--- src/rtl/alu_pkg.sv ---
// Shared ALU select codes, sequencer state encoding and the legal-select check.
// Imported by the sequencer, the ALU and the testbench.
package alu_pkg;

    typedef logic [2:0] sel_t;

    localparam sel_t AND = 3'd0;
    localparam sel_t OR  = 3'd1;
    localparam sel_t ADD = 3'd2;
    localparam sel_t SUB = 3'd6;
    localparam sel_t SLT = 3'd7;

    typedef enum logic [1:0] {
        IDLE = 2'd0,
        EXEC = 2'd1,
        WB   = 2'd2,
        RSP  = 2'd3
    } seq_state_t;

    function automatic logic sel_is_legal(input sel_t sel);
        return (sel == AND) || (sel == OR) || (sel == ADD) ||
               (sel == SUB) || (sel == SLT);
    endfunction

endpackage

--- src/rtl/alu_op_sequencer.sv ---
// Multi-cycle micro-op initiator for the register bank / src2 mux / ALU datapath.
// Optional macro ALU_SEQ_RSP_HOLD_EN adds rsp_ready and holds the response until taken.
//
// state | meaning
// IDLE  | ready for a micro-op; read ports hold last latched addresses
// EXEC  | datapath driven from latched op; ALU result captured at closing edge
// WB    | bank write (legal sel, rd != 0) and response valid
// RSP   | response held until rsp_ready (only with ALU_SEQ_RSP_HOLD_EN)
module alu_op_sequencer
    import alu_pkg::*;
#(
    parameter int AWIDTH = 3,
    parameter int DWIDTH = 8,
    parameter int SWIDTH = 3
) (
    input  logic              clk,
    input  logic              rst_n,
    input  logic              op_valid,
    output logic              op_ready,
    input  logic [SWIDTH-1:0] op_alu_sel,
    input  logic              op_use_imm,
    input  logic [AWIDTH-1:0] op_rs1,
    input  logic [AWIDTH-1:0] op_rs2,
    input  logic [AWIDTH-1:0] op_rd,
    input  logic [DWIDTH-1:0] op_imm,
    output logic [AWIDTH-1:0] rf_raddr1,
    output logic [AWIDTH-1:0] rf_raddr2,
    output logic [AWIDTH-1:0] rf_waddr,
    output logic [DWIDTH-1:0] rf_wdata,
    output logic              rf_wen,
    output logic              mux_sel,
    output logic [DWIDTH-1:0] imm_out,
    output logic [SWIDTH-1:0] alu_sel,
    input  logic [DWIDTH-1:0] alu_res,
    input  logic              alu_res_is_0,
`ifdef ALU_SEQ_RSP_HOLD_EN
    input  logic              rsp_ready,
`endif
    output logic              rsp_valid,
    output logic [DWIDTH-1:0] rsp_data,
    output logic              rsp_zero,
    output logic              rsp_err
);

    seq_state_t state_q, state_d;

    logic [SWIDTH-1:0] sel_q;
    logic              use_imm_q;
    logic [AWIDTH-1:0] rs1_q, rs2_q, rd_q;
    logic [DWIDTH-1:0] imm_q;
    logic [DWIDTH-1:0] result_q;
    logic              zero_q;
    logic              err_q;
    logic              sel_legal;

    assign sel_legal = sel_is_legal(sel_q);

    always_ff @(posedge clk) begin
        if (!rst_n) begin
            state_q   <= IDLE;
            sel_q     <= '0;
            use_imm_q <= 1'b0;
            rs1_q     <= '0;
            rs2_q     <= '0;
            rd_q      <= '0;
            imm_q     <= '0;
            result_q  <= '0;
            zero_q    <= 1'b0;
            err_q     <= 1'b0;
        end else begin
            state_q <= state_d;
            if (state_q == IDLE && op_valid) begin
                sel_q     <= op_alu_sel;
                use_imm_q <= op_use_imm;
                rs1_q     <= op_rs1;
                rs2_q     <= op_rs2;
                rd_q      <= op_rd;
                imm_q     <= op_imm;
            end
            // Illegal selects report a forced zero result regardless of the ALU output
            if (state_q == EXEC) begin
                result_q <= sel_legal ? alu_res : '0;
                zero_q   <= sel_legal ? alu_res_is_0 : 1'b1;
                err_q    <= !sel_legal;
            end
        end
    end

    always_comb begin
        state_d   = state_q;
        op_ready  = 1'b0;
        rf_wen    = 1'b0;
        rsp_valid = 1'b0;
        case (state_q)
            IDLE: begin
                op_ready = 1'b1;
                if (op_valid) state_d = EXEC;
            end
            EXEC: state_d = WB;
            WB: begin
                rf_wen    = (rd_q != '0) && !err_q;
                rsp_valid = 1'b1;
`ifdef ALU_SEQ_RSP_HOLD_EN
                state_d   = rsp_ready ? IDLE : RSP;
`else
                state_d   = IDLE;
`endif
            end
`ifdef ALU_SEQ_RSP_HOLD_EN
            RSP: begin
                rsp_valid = 1'b1;
                if (rsp_ready) state_d = IDLE;
            end
`endif
            default: state_d = IDLE;
        endcase
    end

    assign rf_raddr1 = rs1_q;
    assign rf_raddr2 = rs2_q;
    assign rf_waddr  = rd_q;
    assign rf_wdata  = result_q;
    assign mux_sel   = use_imm_q;
    assign imm_out   = imm_q;
    assign alu_sel   = sel_q;
    assign rsp_data  = result_q;
    assign rsp_zero  = zero_q;
    assign rsp_err   = err_q;

endmodule
--- config.mk ---
export PLATFORM = ihp-sg13g2
export DESIGN_NAME = alu_op_sequencer
export DESIGN_NICKNAME = d
export VERILOG_FILES = /design/src/rtl/alu_pkg.sv /design/src/rtl/alu_op_sequencer.sv
export SDC_FILE = /design/constraint.sdc
export NUM_CORES = 1
export LEC_CHECK = 0
export BUFFER_PORTS_ARGS = -buffer_cell sg13g2_buf_4
export CAP_MARGIN = 15
export CORE_AREA = 18 18 101 95
export DETAILED_ROUTE_END_ITERATION = 8
export DIE_AREA = 0 0 119 113
export GPL_ROUTABILITY_DRIVEN = 1
export HOLD_SLACK_MARGIN = 0.12
export PLACE_DENSITY = 0.77
export SYNTH_ARGS = -nofsm -noshare
export SYNTH_HDL_FRONTEND = slang
export SYNTH_SLANG_ARGS = --single-unit
--- constraint.sdc ---
create_clock -name clk -period 0.85 [get_ports clk]
set_input_delay 0.0425 -clock clk [delete_from_list [all_inputs] [get_ports clk]]
set_output_delay 0.0425 -clock clk [all_outputs]
set_load 0.05 [all_outputs]
=== Word-level counts from Yosys, hierarchy flattened ===
Cells that the tools add are included.

* Add/subtract/negate cells: 0
* Divide/modulo/power cells: 0
* Mux-type cells: 7
* Reductions and logical operators: 11
* $lt $le $gt $ge: 0
* $mul: 0
* Equality and inequality tests: 7
* Bitwise operators: 0
* Shifts and indexed selects: 0

{| class="wikitable"
|+ Operators with widths
! cell !! number
|-
| $mux 8 || 1
|-
| $eq 3x3->1 const B || 2
|-
| $logic_or 1x1->1 || 4
|-
| $mux 1 || 4
|-
| $pmux 2 s2 || 1
|-
| $eq 3x1->1 const B || 1
|-
| $eq 3x2->1 const B || 1
|-
| $logic_not 3->1 || 1
|-
| $reduce_bool 3->1 || 1
|-
| $eq 2x1->1 const B || 1
|-
| $eq 2x2->1 const B || 1
|-
| $logic_and 1x1->1 || 2
|-
| $logic_not 1->1 || 2
|-
| $logic_not 2->1 || 1
|-
| $mux 2 || 1
|-
| $ne 2x2->1 const B || 1
|}

* Logic and storage cells: 35
* Memory bits (read-only): 0
* Bits in latches: 0
* Input bits: 33
* Bits in registers: 33
* Output and inout bits: 42
* Memory bits (writable): 0
* Memories kept: 0

=== Depth between registers and ports, before layout ===
Gate-level depths: netlist (run 1).

* Word-level depth: 6
* Depth in mapped cells: 6
* Depth with buffers taken out: 4

=== Worst setup path before layout (run 1) ===
No wires, ideal clock.

* Kind: register -> output
* From: register rd_q[2], in the netlist rf_waddr[2]
* To: output port rf_wen
* Arrival time: 1067 ps
* Setup slack: -260 ps
* Data required time: 808 ps
* Path buffers: 0
* Cell stages (with the launch flop): 3
* Cells stage by stage: dfrbpq_1 -> nor3_1 -> nor4_1

* Longest elaborated chain between the ends: 3

{| class="wikitable"
|+ Ends and longest elaborated chain
! item !! line !! source
|-
| start: declaration || alu_op_sequencer.sv:49 || <nowiki>logic [AWIDTH-1:0] rs1_q, rs2_q, rd_q;</nowiki>
|-
| start signal: assignment || alu_op_sequencer.sv:77 || <nowiki>rd_q <= op_rd;</nowiki>
|-
| $reduce_bool 3->1 || alu_op_sequencer.sv:101 || <nowiki>rf_wen = (rd_q != '0) && !err_q;</nowiki>
|-
| $logic_and 1x1->1 || alu_op_sequencer.sv:101 ||
|-
| $mux 1 || alu_op_sequencer.sv:94 || <nowiki>case (state_q)</nowiki>
|-
| end: declaration || alu_op_sequencer.sv:30 || <nowiki>output logic rf_wen,</nowiki>
|}

No other way between the ends.

=== Worst setup path after layout (run 1) ===
* From: register state_q[0]
* To: register rs2_q[0], in the netlist rf_raddr2[0]

* Longest elaborated chain between the ends: 2

{| class="wikitable"
|+ Ends and longest elaborated chain
! item !! line !! source
|-
| start: declaration || alu_op_sequencer.sv:45 || <nowiki>seq_state_t state_q, state_d;</nowiki>
|-
| start signal: assignment || alu_op_sequencer.sv:71 || <nowiki>state_q <= state_d;</nowiki>
|-
| $logic_not 2->1 || alu_op_sequencer.sv:72 || <nowiki>if (state_q == IDLE && op_valid) begin</nowiki>
|-
| $logic_and 1x1->1 || alu_op_sequencer.sv:72 ||
|-
| end signal: assignment || alu_op_sequencer.sv:76 || <nowiki>rs2_q <= op_rs2;</nowiki>
|-
| end: declaration || alu_op_sequencer.sv:49 ||
|}

No other way between the ends.
A chain may end at the register's enable or synchronous reset.

==> results of run 1 <==
worst register-to-register path, stage delays in order, from the launching register on:
cell	delay, ns
dfrbpq_2	0.20
or2_2	0.20
buf_1	0.11
buf_8	0.08
o21ai_1	0.09
a21oi_1	0.08
cells in the final DEF (no fill, tap or decap), types with 2 or more instances in the layout:
cell / n
buf_4: 83
tiehi: 33
dlygate4sd3_1: 32
o21ai_1: 31
nand3_1: 29
dfrbpq_1: 29
a21oi_1: 22
inv_1: 18
buf_1: 10
buf_2: 8
buf_8: 6
dfrbpq_2: 4
buf_16: 3
nor3_1: 2
nor2_1: 2
registers in the layout (all words and copies together), names as in the netlist, 2 cells and up:
register	cells
imm_out	8
rf_wdata	8
alu_sel	3
rf_raddr1	3
rf_raddr2	3
rf_waddr	3
state_q	2
cells by family after synthesis:
kind of cell | Yosys count | share of synthesized area
AO/OA/AOI/OAI | 53 | 0.166
AND/OR/NAND/NOR | 42 | 0.136
buffers and inverters | 34 | 0.138
flip-flops | 33 | 0.557
other | 1 | 0.00250
stage by stage:
| stage | setup WS [ns] | area [sq um] | total power [mW] |
|---|---|---|---|
| floorplan | 0.0213 | 3150 | 2.65 |
| global placement | 0.0345 | 4110 | 2.86 |
| detailed placement | 0.00744 | 4110 | 2.87 |
| CTS | -0.0269 | 4920 | 3.80 |
| global route | -0.0799 | 5030 | 3.97 |
| finish | -0.0392 | 5030 | 3.84 |
per-layer routing:
layer | wire [um] | global-route usage
Metal5 | 5 | 0
Metal4 | 97 | 0
Metal3 | 2730 | 0.0987
Metal2 | 4750 | 0.228
worst paths after layout:
path | slack (ns) | end
min reg2reg | 0.31 | rf_wdata[6]
max reg2reg | -0.04 | rf_raddr2[0]
max | -0.04 | rf_raddr2[0]
min | 0.31 | rf_wdata[6]
layout make-up:
| class | instances | area [sq um] |
|---|---|---|
| timing repair buffer | 133 | 2020 |
| sequential | 33 | 1620 |
| fill | 228 | 1210 |
| multi-input combinational | 95 | 893 |
| tie | 33 | 240 |
| clock buffer | 9 | 131 |
| inverter | 13 | 85.3 |
| clock inverter | 7 | 38.1 |
where the power goes:
part | internal, mW | switching (mW)
Sequential | 2.21 | 0.0399
Combinational | 0.387 | 0.389
Clock | 0.413 | 0.406
Total | 3.01 | 0.835
repair_timing:
item / CTS / global route
setup endpoints to repair: 10 / 32
pin swaps: 4 / 14
resized for setup: 16 / 14
endpoints found under the hold margin: 31 / 0
hold buffers: 32 / 0
setup buffers: 4 / 2
==> results.md, run 1 <==
* HP Class: reg -> reg
* Clock-pin slew of the registers on the worst-case setup and hold paths at 0.05 ns
* Root Driver: buf_4
* Max-fanout violation count at 0
* Crit Path Class: reg -> reg
* Maximum vdd drop at 0.00710 V
* Worst-skew pair later-pin latency at 0.22 ns
* Mapped Area at 2900 sq um
* Startpoint class of the critical path: flip-flop
* Crit path max fanout at 5
* Main synth FF type: dfrbpq_1
* Post-DRT Antenna Nets at 0
* Hold Crit Start: rf_wdata[6]
* Failing checks: setup timing
* Starting Density at 0.465
* Die Footprint at 13,400 sq um
* Final net count at 351
* Clk buf depth at 2
* Post-layout util at 0.806
* Synth top area cells: dfrbpq_1 (56%), o21ai_1 (9.7%), nand3_1 (9.1%)
* DRC errors left at 0
* I/O pin count at 75
* Crit path cell chain: or2_2 -> buf_1 -> buf_8 -> o21ai_1 -> a21oi_1
* Top-area cell type share of the netlist area at 0.557
* CP arrival at 0.99 ns
* DIE WIDTH at 119 um
* Leak at 133 nW
* Clk sinks at 33
* Final setup TNS at -0.254 ns
* Rel. slew slack at 0.936
* Initial antenna violation count at 0
* Syn Area/Cell at 17.8 sq um
* Final worst slack at -0.0392 ns
* Worst Setup SP: state_q[0]
* FP Rows at 20
* Via Count at 1,610
* Hold Fails Final Rpt at 0
* Slew Limit Fails at 0
* Ant diodes at 0
* Setup crit end kind: flip-flop
* Final Non-Filler Cells at 323
* CTS tree: built
* Unique masters post-synth at 21
* Reg2Reg Depth at 5
* Total wire length at 7580 um
* Gpl congestion at 0.512
* Total Routing Usage GR at 0.0772
* Layout Skew at 0.00643 ns
* Most frequent cells after synthesis: dfrbpq_1 (33), o21ai_1 (31), nand3_1 (29), a21oi_1 (22), buf_1 (13)
* Well Taps at 0
* Cell accounting for the most synthesized area: dfrbpq_1
* Max-Cap Viols at 0
* Die Span Y at 113 um
* Max Clk Rate at 1.12 GHz
* Hold_ws at 0.307 ns
* Fraction of layout cells with a size suffix above 1 at 0.344
* Post-Syn Instances at 163
* Via density per instance at 4.98
* PortBufs at 74
* Post-synthesis sequential area ratio at 0.557
* Pin count of the biggest net entering global routing at 9
* Total CTS buffers at 9
* Worst hold path depth at 2
* Register bit total from synthesis at 33
* Cell family with most CP delay: flip-flops
* # placed instances at 270
* Crit path time final at 0.889 ns
* Synthesis-to-layout area growth at 73.4%
* First-pass GRT wire length at 11,200 um
* Instance count on the critical path at 5
* Crit path max-delay cell type: dfrbpq_2
* Crit path largest cell delay at 0.20 ns
* Run status: finished, violations left
* Placeable Area at 6240 sq um
* Period utilization at 1.05
* Worst-Margin Slew at 0.161 ns
* Final HPWL DP at 5350 um
* GR Overflow Total at 0
* Vias in the first global route at 1,678
* Reg2reg start: state_q[0]
* # setup viols final at 14
* Most common cell in the netlist: dfrbpq_1
* Number of DRC markers in iteration 0 at 74
* H-tree depth at 3
* Synth warn at 1
* WL per Instance at 23.5 um
* Pwr per Cell Area at 764 nW/um^2
* Critical Path RT at 0.95 ns
* Unrepaired setup endpoints after global routing: true
* First-pass detailed-route iteration total at 4
* Crit path buffers/inverters at 2
(Power assumes the default switching activity.)
==> inputs of run 2 (changes only) <==
ABC_AREA = 1   (was default)
CORE_AREA = 18 18 98 93   (was 18 18 101 95)
DIE_AREA = 0 0 116 111   (was 0 0 119 113)
PLACE_DENSITY = 0.76   (was 0.77)
==> run 2 against run 1 <==
The run still ends with setup timing unresolved. Clock-buffer cell count did not move. Die area fell by 4.2%. Hold slack got worse by 0.017 ns. Largest power group unchanged. Largest cell class unchanged. First-iteration DRC count rose by 62%. Cell count fell by 1.5%. Sequential power barely moved. Clock skew fell by 0.0020 ns. Highest routed layer is now Metal4.
==> results.md, run 2 <==
* Layout Skew at 0.00441 ns (-0.00202 ns)
* Post-synthesis sequential area ratio at 0.617 (+0.0602)
* Critical Path RT at 0.95 ns (about the same)
* Most common cell after layout, fill and taps aside: buf_4
* DIE WIDTH at 116 um (-2.5%)
* Top cell by count, worst path: buf_8
* WL per Instance at 23.1 um (-1.5%)
* Initial antenna violation count at 0 (unchanged)
* Clock-pin slew of the registers on the worst-case setup and hold paths at 0.04 ns (about the same)
* Crit path buffers/inverters at 2 (unchanged)
* Psw at 865 uW (+3.6%)
* Total wire length at 7350 um (-3.0%)
* Pin count of the biggest net entering global routing at 9 (unchanged)
* Ant diodes at 0 (unchanged)
* CTS tree: built
* Crit path max fanout at 8 (+3)
* Pwr per Cell Area at 806 nW/um^2 (+5.5%)
* Run status: finished, violations left
* Cell family with most CP delay: flip-flops
* # setup viols final at 11 (-3)
* Clk buf depth at 2 (unchanged)
* Via Count at 1,543 (-4.2%)
* Max-fanout violation count at 0 (unchanged)
* HP Class: reg -> reg
* Crit path max-delay cell type: dfrbpq_2
* DRC errors left at 0 (unchanged)
* Metal2 WL at 4510 um (-5.1%)
* Startpoint class of the critical path: flip-flop
* Well Taps at 0 (unchanged)
* WL Metal3 at 2650 um (-3.1%)
* Die Span Y at 111 um (-1.8%)
* Most common cell in the netlist: dfrbpq_1
* Total Routing Usage GR at 0.0801 (+0.00285)
* Register bit total from synthesis at 33 (unchanged)
* Final worst slack at -0.0632 ns (-0.0240 ns)
* Total CTS buffers at 9 (unchanged)
* Unique masters post-synth at 14 (-33%)
* Register area at 1620 sq um (-0.22%)
* Clk sinks at 33 (unchanged)
* Max-Cap Viols at 0 (unchanged)
* Setup crit end kind: flip-flop
* FP Rows at 19 (-5.0%)
* Internal reg-to-reg setup slack at -0.06 ns (-0.02 ns)
* Multi-input gate area at 744 sq um (-17%)
* Post-Syn Instances at 159 (-2.5%)
* Starting Density at 0.458 (-0.00731)
* First-pass detailed-route iteration total at 4 (unchanged)
* Mapped Area at 2620 sq um (-9.8%)
* Final HPWL DP at 5010 um (-6.4%)
* Period utilization at 1.07 (+0.0282)
* Syn Area/Cell at 16.5 sq um (-7.5%)
* Post-DRT Antenna Nets at 0 (unchanged)
* Gate power share at 0.204 (+0.002)
* I/O pin count at 75 (unchanged)
* Fillcell total at 205 (-10%)
* Crit Path Class: reg -> reg
* Max Clk Rate at 1.10 GHz (-2.6%)
* Unrepaired setup endpoints after global routing: true
* Gpl congestion at 0.517 (+0.90%)
* First-pass GRT wire length at 10,900 um (-2.4%)
* Total power at 3.88 mW (+0.90%)
* Commonest non-fill, non-tap cells in the layout: buf_4 (82), tiehi (33), dlygate4sd3_1 (32), inv_1 (31), dfrbpq_1 (31)
* Main synth FF type: dfrbpq_1
* Synthesis-to-layout area growth at 83.6%
* Detail Route Metal4 WL at 199 um (+110%)
* DP Area at 3980 sq um (-3.2%)
* Synth top area cells: dfrbpq_1 (62%), a21oi_1 (10%), o21ai_1 (8.0%)
* Vias in the first global route at 1,553 (-7.4%)
* Cell area after layout at 4810 sq um (-4.4%)
* Crit path largest cell delay at 0.22 ns (+0.02 ns)
* Synth warn at 1 (unchanged)
* Root Driver: buf_4
* Most frequent cells after synthesis: dfrbpq_1 (33), a21oi_1 (30), inv_1 (26), o21ai_1 (23), buf_1 (14)
* Sw Ratio at 0.223 (+0.00587)
* Crit path cell chain: nor2_2 -> nand2_2 -> buf_8 -> buf_8 -> o21ai_1 -> a21oi_1
* Clock network fraction of design power at 0.208 (-0.005)
* Hold Fails Final Rpt at 0 (unchanged)
* Cell accounting for the most synthesized area: dfrbpq_1
* Crit path time final at 0.913 ns (+0.0240 ns)
* Leak at 110 nW (-17%)
* GR Overflow Total at 0 (unchanged)
* Fraction of layout cells with a size suffix above 1 at 0.327 (-0.0166)
* Rel. slew slack at 0.930 (-0.00629)
* Failing checks: setup timing
* CP arrival at 1.02 ns (+0.03 ns)
* Final net count at 346 (-1.4%)
* PortBufs at 74 (unchanged)
* Die Footprint at 12,900 sq um (-4.2%)
* Slew Limit Fails at 0 (unchanged)
* Maximum vdd drop at 0.00455 V (-36%)
* Via density per instance at 4.85 (-2.7%)
* Sequential power share at 0.589 (+0.004)
* Worst-Margin Slew at 0.176 ns (+0.0158 ns)
* Number of DRC markers in iteration 0 at 120 (+62%)
* Worst-skew pair later-pin latency at 0.22 ns (about the same)
* Top-area cell type share of the netlist area at 0.617 (+0.0602)
* Pint at 3.01 mW (+0.14%)
* Placeable Area at 5720 sq um (-8.3%)
* H-tree depth at 3 (unchanged)
## run 2: cell types whose count changed after synthesis, sizes merged, moves of 2 or more
cell	previous run	this run
nand2b	2	0
a21oi	22	30
inv	13	26
nor2	3	7
nand3	29	9
o21ai	31	23
nand2	0	11
buf	21	17
## run 2: logic make-up after synthesis
family / count (synthesis) / share of synthesized area
AOI/OAI and AO/OA: 53 / 0.184
buffers and inverters: 43 / 0.103
DFF: 33 / 0.617
other: 1 / 0.00277
and+or+nand+nor: 29 / 0.0929
## run 2: metrics by stage
stage               std cells   util  hold WS [ns]  setup slack, ns  setup TNS (ns)
finish                    318  0.840         0.290          -0.0632          -0.225
detailed placement        266  0.695         0.225         -0.00498        -0.00723
global route              318  0.840         0.313          -0.0993           -1.19
CTS                       314  0.818         0.295        0.0000301               0
global placement          266  0.695         0.220           0.0421               0
floorplan                 191      -         0.146          -0.0737           -1.63
## run 2: final cells by class
type / count / share of cell area
timing repair buffer: 128 / 0.392
inverter: 26 / 0.0309
clock inverter: 7 / 0.00792
multi-input combinational: 82 / 0.155
sequential: 33 / 0.337
tie: 33 / 0.0498
clock buffer: 9 / 0.0272
## run 2: power by group through the flow
| stage | registers, mW | logic (mW) | clock network [mW] |
|---|---|---|---|
| 5_1_grt | 2.29 | 0.837 | 0.895 |
| 2_1_floorplan | 2.45 | 0.183 | 0 |
| 3_5_place_dp | 2.30 | 0.640 | 0 |
| 6_report | 2.28 | 0.789 | 0.805 |
| 4_1_cts | 2.28 | 0.738 | 0.815 |
| 3_3_place_gp | 2.29 | 0.632 | 0 |
## run 2: worst paths after layout
check                             endpoint  startpoint  cells after the start
worst min register to register  imm_out[4]  imm_out[4]                      2
worst max-delay path            imm_out[2]  state_q[0]                      6
worst max register to register  imm_out[2]  state_q[0]                      6
worst min-delay path            imm_out[4]  imm_out[4]                      2
## run 2: repair_timing
action,in CTS,in global routing
endpoints found under the hold margin,31,0
resized for setup,3,18
hold buffers,32,0
endpoints found under the setup margin,6,31
pin swaps,1,11
setup buffers,0,5
## run 2: routing by layer
metal,track usage,vias up,part of all wire
Metal3,0.0995,37,0.36
Metal4,0,0,0.027
Metal2,0.242,690,0.61
Metal5,0,-,0
Metal1,-,816,-
## run 2: worst register-to-register path, stage delays in order, from the launching register on
cell and delay (ns):
dfrbpq_2 0.22, nor2_2 0.11, nand2_2 0.09, buf_8 0.10
buf_8 0.08, o21ai_1 0.13, a21oi_1 0.06
==> inputs of run 3 (changes only) <==
CELL_PAD_IN_SITES_DETAIL_PLACEMENT = 1   (was default)
CELL_PAD_IN_SITES_GLOBAL_PLACEMENT = 1   (was default)
CORE_AREA = 18 18 111 105   (was 18 18 98 93)
DIE_AREA = 0 0 129 123   (was 0 0 116 111)
PLACE_DENSITY = 0.74   (was 0.76)
==> run 3 against run 2 <==
The run now ends clean. Largest power group unchanged. Critical path type is now reg -> out. Critical path depth is 3 lower. Combinational power down 0.5%. Die area increased by 23%. Global-route usage is 0.92 points lower.
==> results.md, run 3 (synthesis results as in run 2) <==
* Run status: complete, no violations
* Final Non-Filler Cells at 321 (+0.94%)
* CP arrival at 0.80 ns (-0.22 ns)
* Leak at 192 nW (+74%)
* Clk sinks at 33 (unchanged)
* Worst-skew pair later-pin latency at 0.23 ns (about the same)
* Final net count at 349 (+0.87%)
* PortBufs at 74 (unchanged)
* Setup crit end kind: output pin
* Worst-Margin Slew at 0.157 ns (-0.0190 ns)
* DIE WIDTH at 129 um (+11%)
* Clk buf depth at 2 (unchanged)
* CTS tree: built
* DRC errors left at 0 (unchanged)
* Startpoint class of the critical path: flip-flop
* First-pass detailed-route iteration total at 4 (unchanged)
* Final worst slack at 0.0102 ns (+0.0733 ns)
* Final HPWL DP at 5490 um (+9.5%)
* Total wire length at 7810 um (+6.3%)
* Hold Fails Final Rpt at 0 (unchanged)
* Clock-pin slew of the registers on the worst-case setup and hold paths at 0.04 ns (about the same)
* Ant diodes at 0 (unchanged)
* Gpl congestion at 0.501 (-3.0%)
* Max-Cap Viols at 0 (unchanged)
* Via density per instance at 4.69 (-3.3%)
* Metal3 global-route usage at 0.0944 (-0.00503)
* Crit Path Class: reg -> out
* Starting Density at 0.340 (-0.118)
* Post-DRT Antenna Nets at 0 (unchanged)
* Cell family with most CP delay: buffers and inverters
* GR Util Metal2 at 0.198 (-0.0442)
* H-tree depth at 3 (unchanged)
* GRT Metal4 Usage at 0.00114 (+0.00114)
* Fraction of layout cells with a size suffix above 1 at 0.340 (+0.0125)
* # setup viols final at 0 (-11)
* # placed instances at 268 (+0.75%)
* Total Routing Usage GR at 0.0708 (-0.00924)
* Post-Place Worst Slack at 0.0144 ns (+0.0194 ns)
* I/O pin count at 75 (unchanged)
* Layout Skew at 0.00383 ns (-0.000581 ns)
* Maximum vdd drop at 0.00562 V (+23%)
* Commonest non-fill, non-tap cells in the layout: buf_4 (88), tiehi (33), dlygate4sd3_1 (32), inv_1 (31), dfrbpq_1 (31)
* Die Span Y at 123 um (+11%)
* HP Class: reg -> reg
* Crit path max-delay cell type: dfrbpq_2
* Vias in the first global route at 1,667 (+7.3%)
* Well Taps at 0 (unchanged)
* Crit path largest cell delay at 0.20 ns (-0.02 ns)
* Total CTS buffers at 9 (unchanged)
* Rel. slew slack at 0.937 (+0.00757)
* Synthesis-to-layout area growth at 83.8% (about the same)
* Most common cell after layout, fill and taps aside: buf_4
* Pwr per Cell Area at 807 nW/um^2 (+0.10%)
* Die Footprint at 15,900 sq um (+23%)
* Total power at 3.88 mW (+0.18%)
* Crit path buffers/inverters at 2 (unchanged)
* Pin count of the biggest net entering global routing at 9 (unchanged)
* Period utilization at 0.988 (-0.0863)
* First-pass GRT wire length at 11,800 um (+7.8%)
* FP Rows at 22 (+3)
* Max Clk Rate at 1.19 GHz (+8.7%)
* Critical Path RT at 0.81 ns (-0.14 ns)
* Via Count at 1,506 (-2.4%)
* Placeable Area at 7700 sq um (+35%)
* Max-fanout violation count at 0 (unchanged)
* Number of DRC markers in iteration 0 at 87 (-28%)
* Unrepaired setup endpoints after global routing: true
* Crit path cell chain: buf_1 -> nor4_2 -> buf_8
* Initial antenna violation count at 0 (unchanged)
* WL per Instance at 24.3 um (+5.3%)
* Crit path time final at 0.840 ns (-0.0733 ns)
* Root Driver: buf_4
* Slew Limit Fails at 0 (unchanged)
* Most Crowded Layer GR: Metal2
* Crit path max fanout at 4 (-4)
* Fillcell total at 510 (+150%)
* GR Overflow Total at 0 (unchanged)
==> run 3: cell types whose count changed in the layout (fill, tap and decap cells not counted), sizes merged <==
cell / delta
buf: +3
==> run 3: final cells by class <==
cell class                 count  area (sq um)  share of cell area
clock inverter                 7          38.1             0.00792
timing repair buffer         131          1890               0.393
clock buffer                   9           131              0.0271
inverter                      26           145              0.0302
multi-input combinational     82           746               0.155
sequential                    33          1620               0.337
tie                           33           240              0.0498
==> run 3: metal layers <==
metal	vias up	routed length (um)
Metal2	658	4770
Metal1	822	-
Metal5	-	0
Metal4	0	257
Metal3	26	2780
==> run 3: tightest hold or removal path, cell delays in order, from the launching register on <==
cell and delay, ns:
dfrbpq_1 0.18, inv_1 0.03, a21oi_1 0.05
==> run 3: power breakdown <==
group	switching [mW]	total (mW)	internal, mW
Clock	0.407	0.819	0.412
Sequential	0.0491	2.28	2.23
Combinational	0.420	0.785	0.365
Total	0.876	3.88	3.01
==> run 3: metrics by stage <==
step	area (sq um)	utilization	setup TNS (ns)	hold WS, ns
3_3_place_gp	3990	0.518	0	0.222
3_5_place_dp	3990	0.518	0	0.225
6_report	4810	0.625	0	0.294
5_1_grt	4810	0.625	-0.441	0.313
4_1_cts	4690	0.609	0	0.299
2_1_floorplan	2860	-	-1.63	0.146
==> run 3: path summary, 6_finish.rpt <==
check	slack, ns	start	cells after the start	to
worst max register to register	0.02	state_q[0]	6	imm_out[2]
worst min register to register	0.29	rf_raddr2[1]	2	rf_raddr2[1]
worst min-delay path	0.29	rf_raddr2[1]	2	rf_raddr2[1]
worst max-delay path	0.01	state_q[0]	3	rf_wen
==> run 3: what timing repair did <==
action                                  4_1_cts  5_1_grt
endpoints found under the hold margin        31        0
gates resized for setup                       2       19
setup buffers                                 0        5
pin swaps                                     1        9
endpoints found under the setup margin        3       26
hold buffers                                 32        0
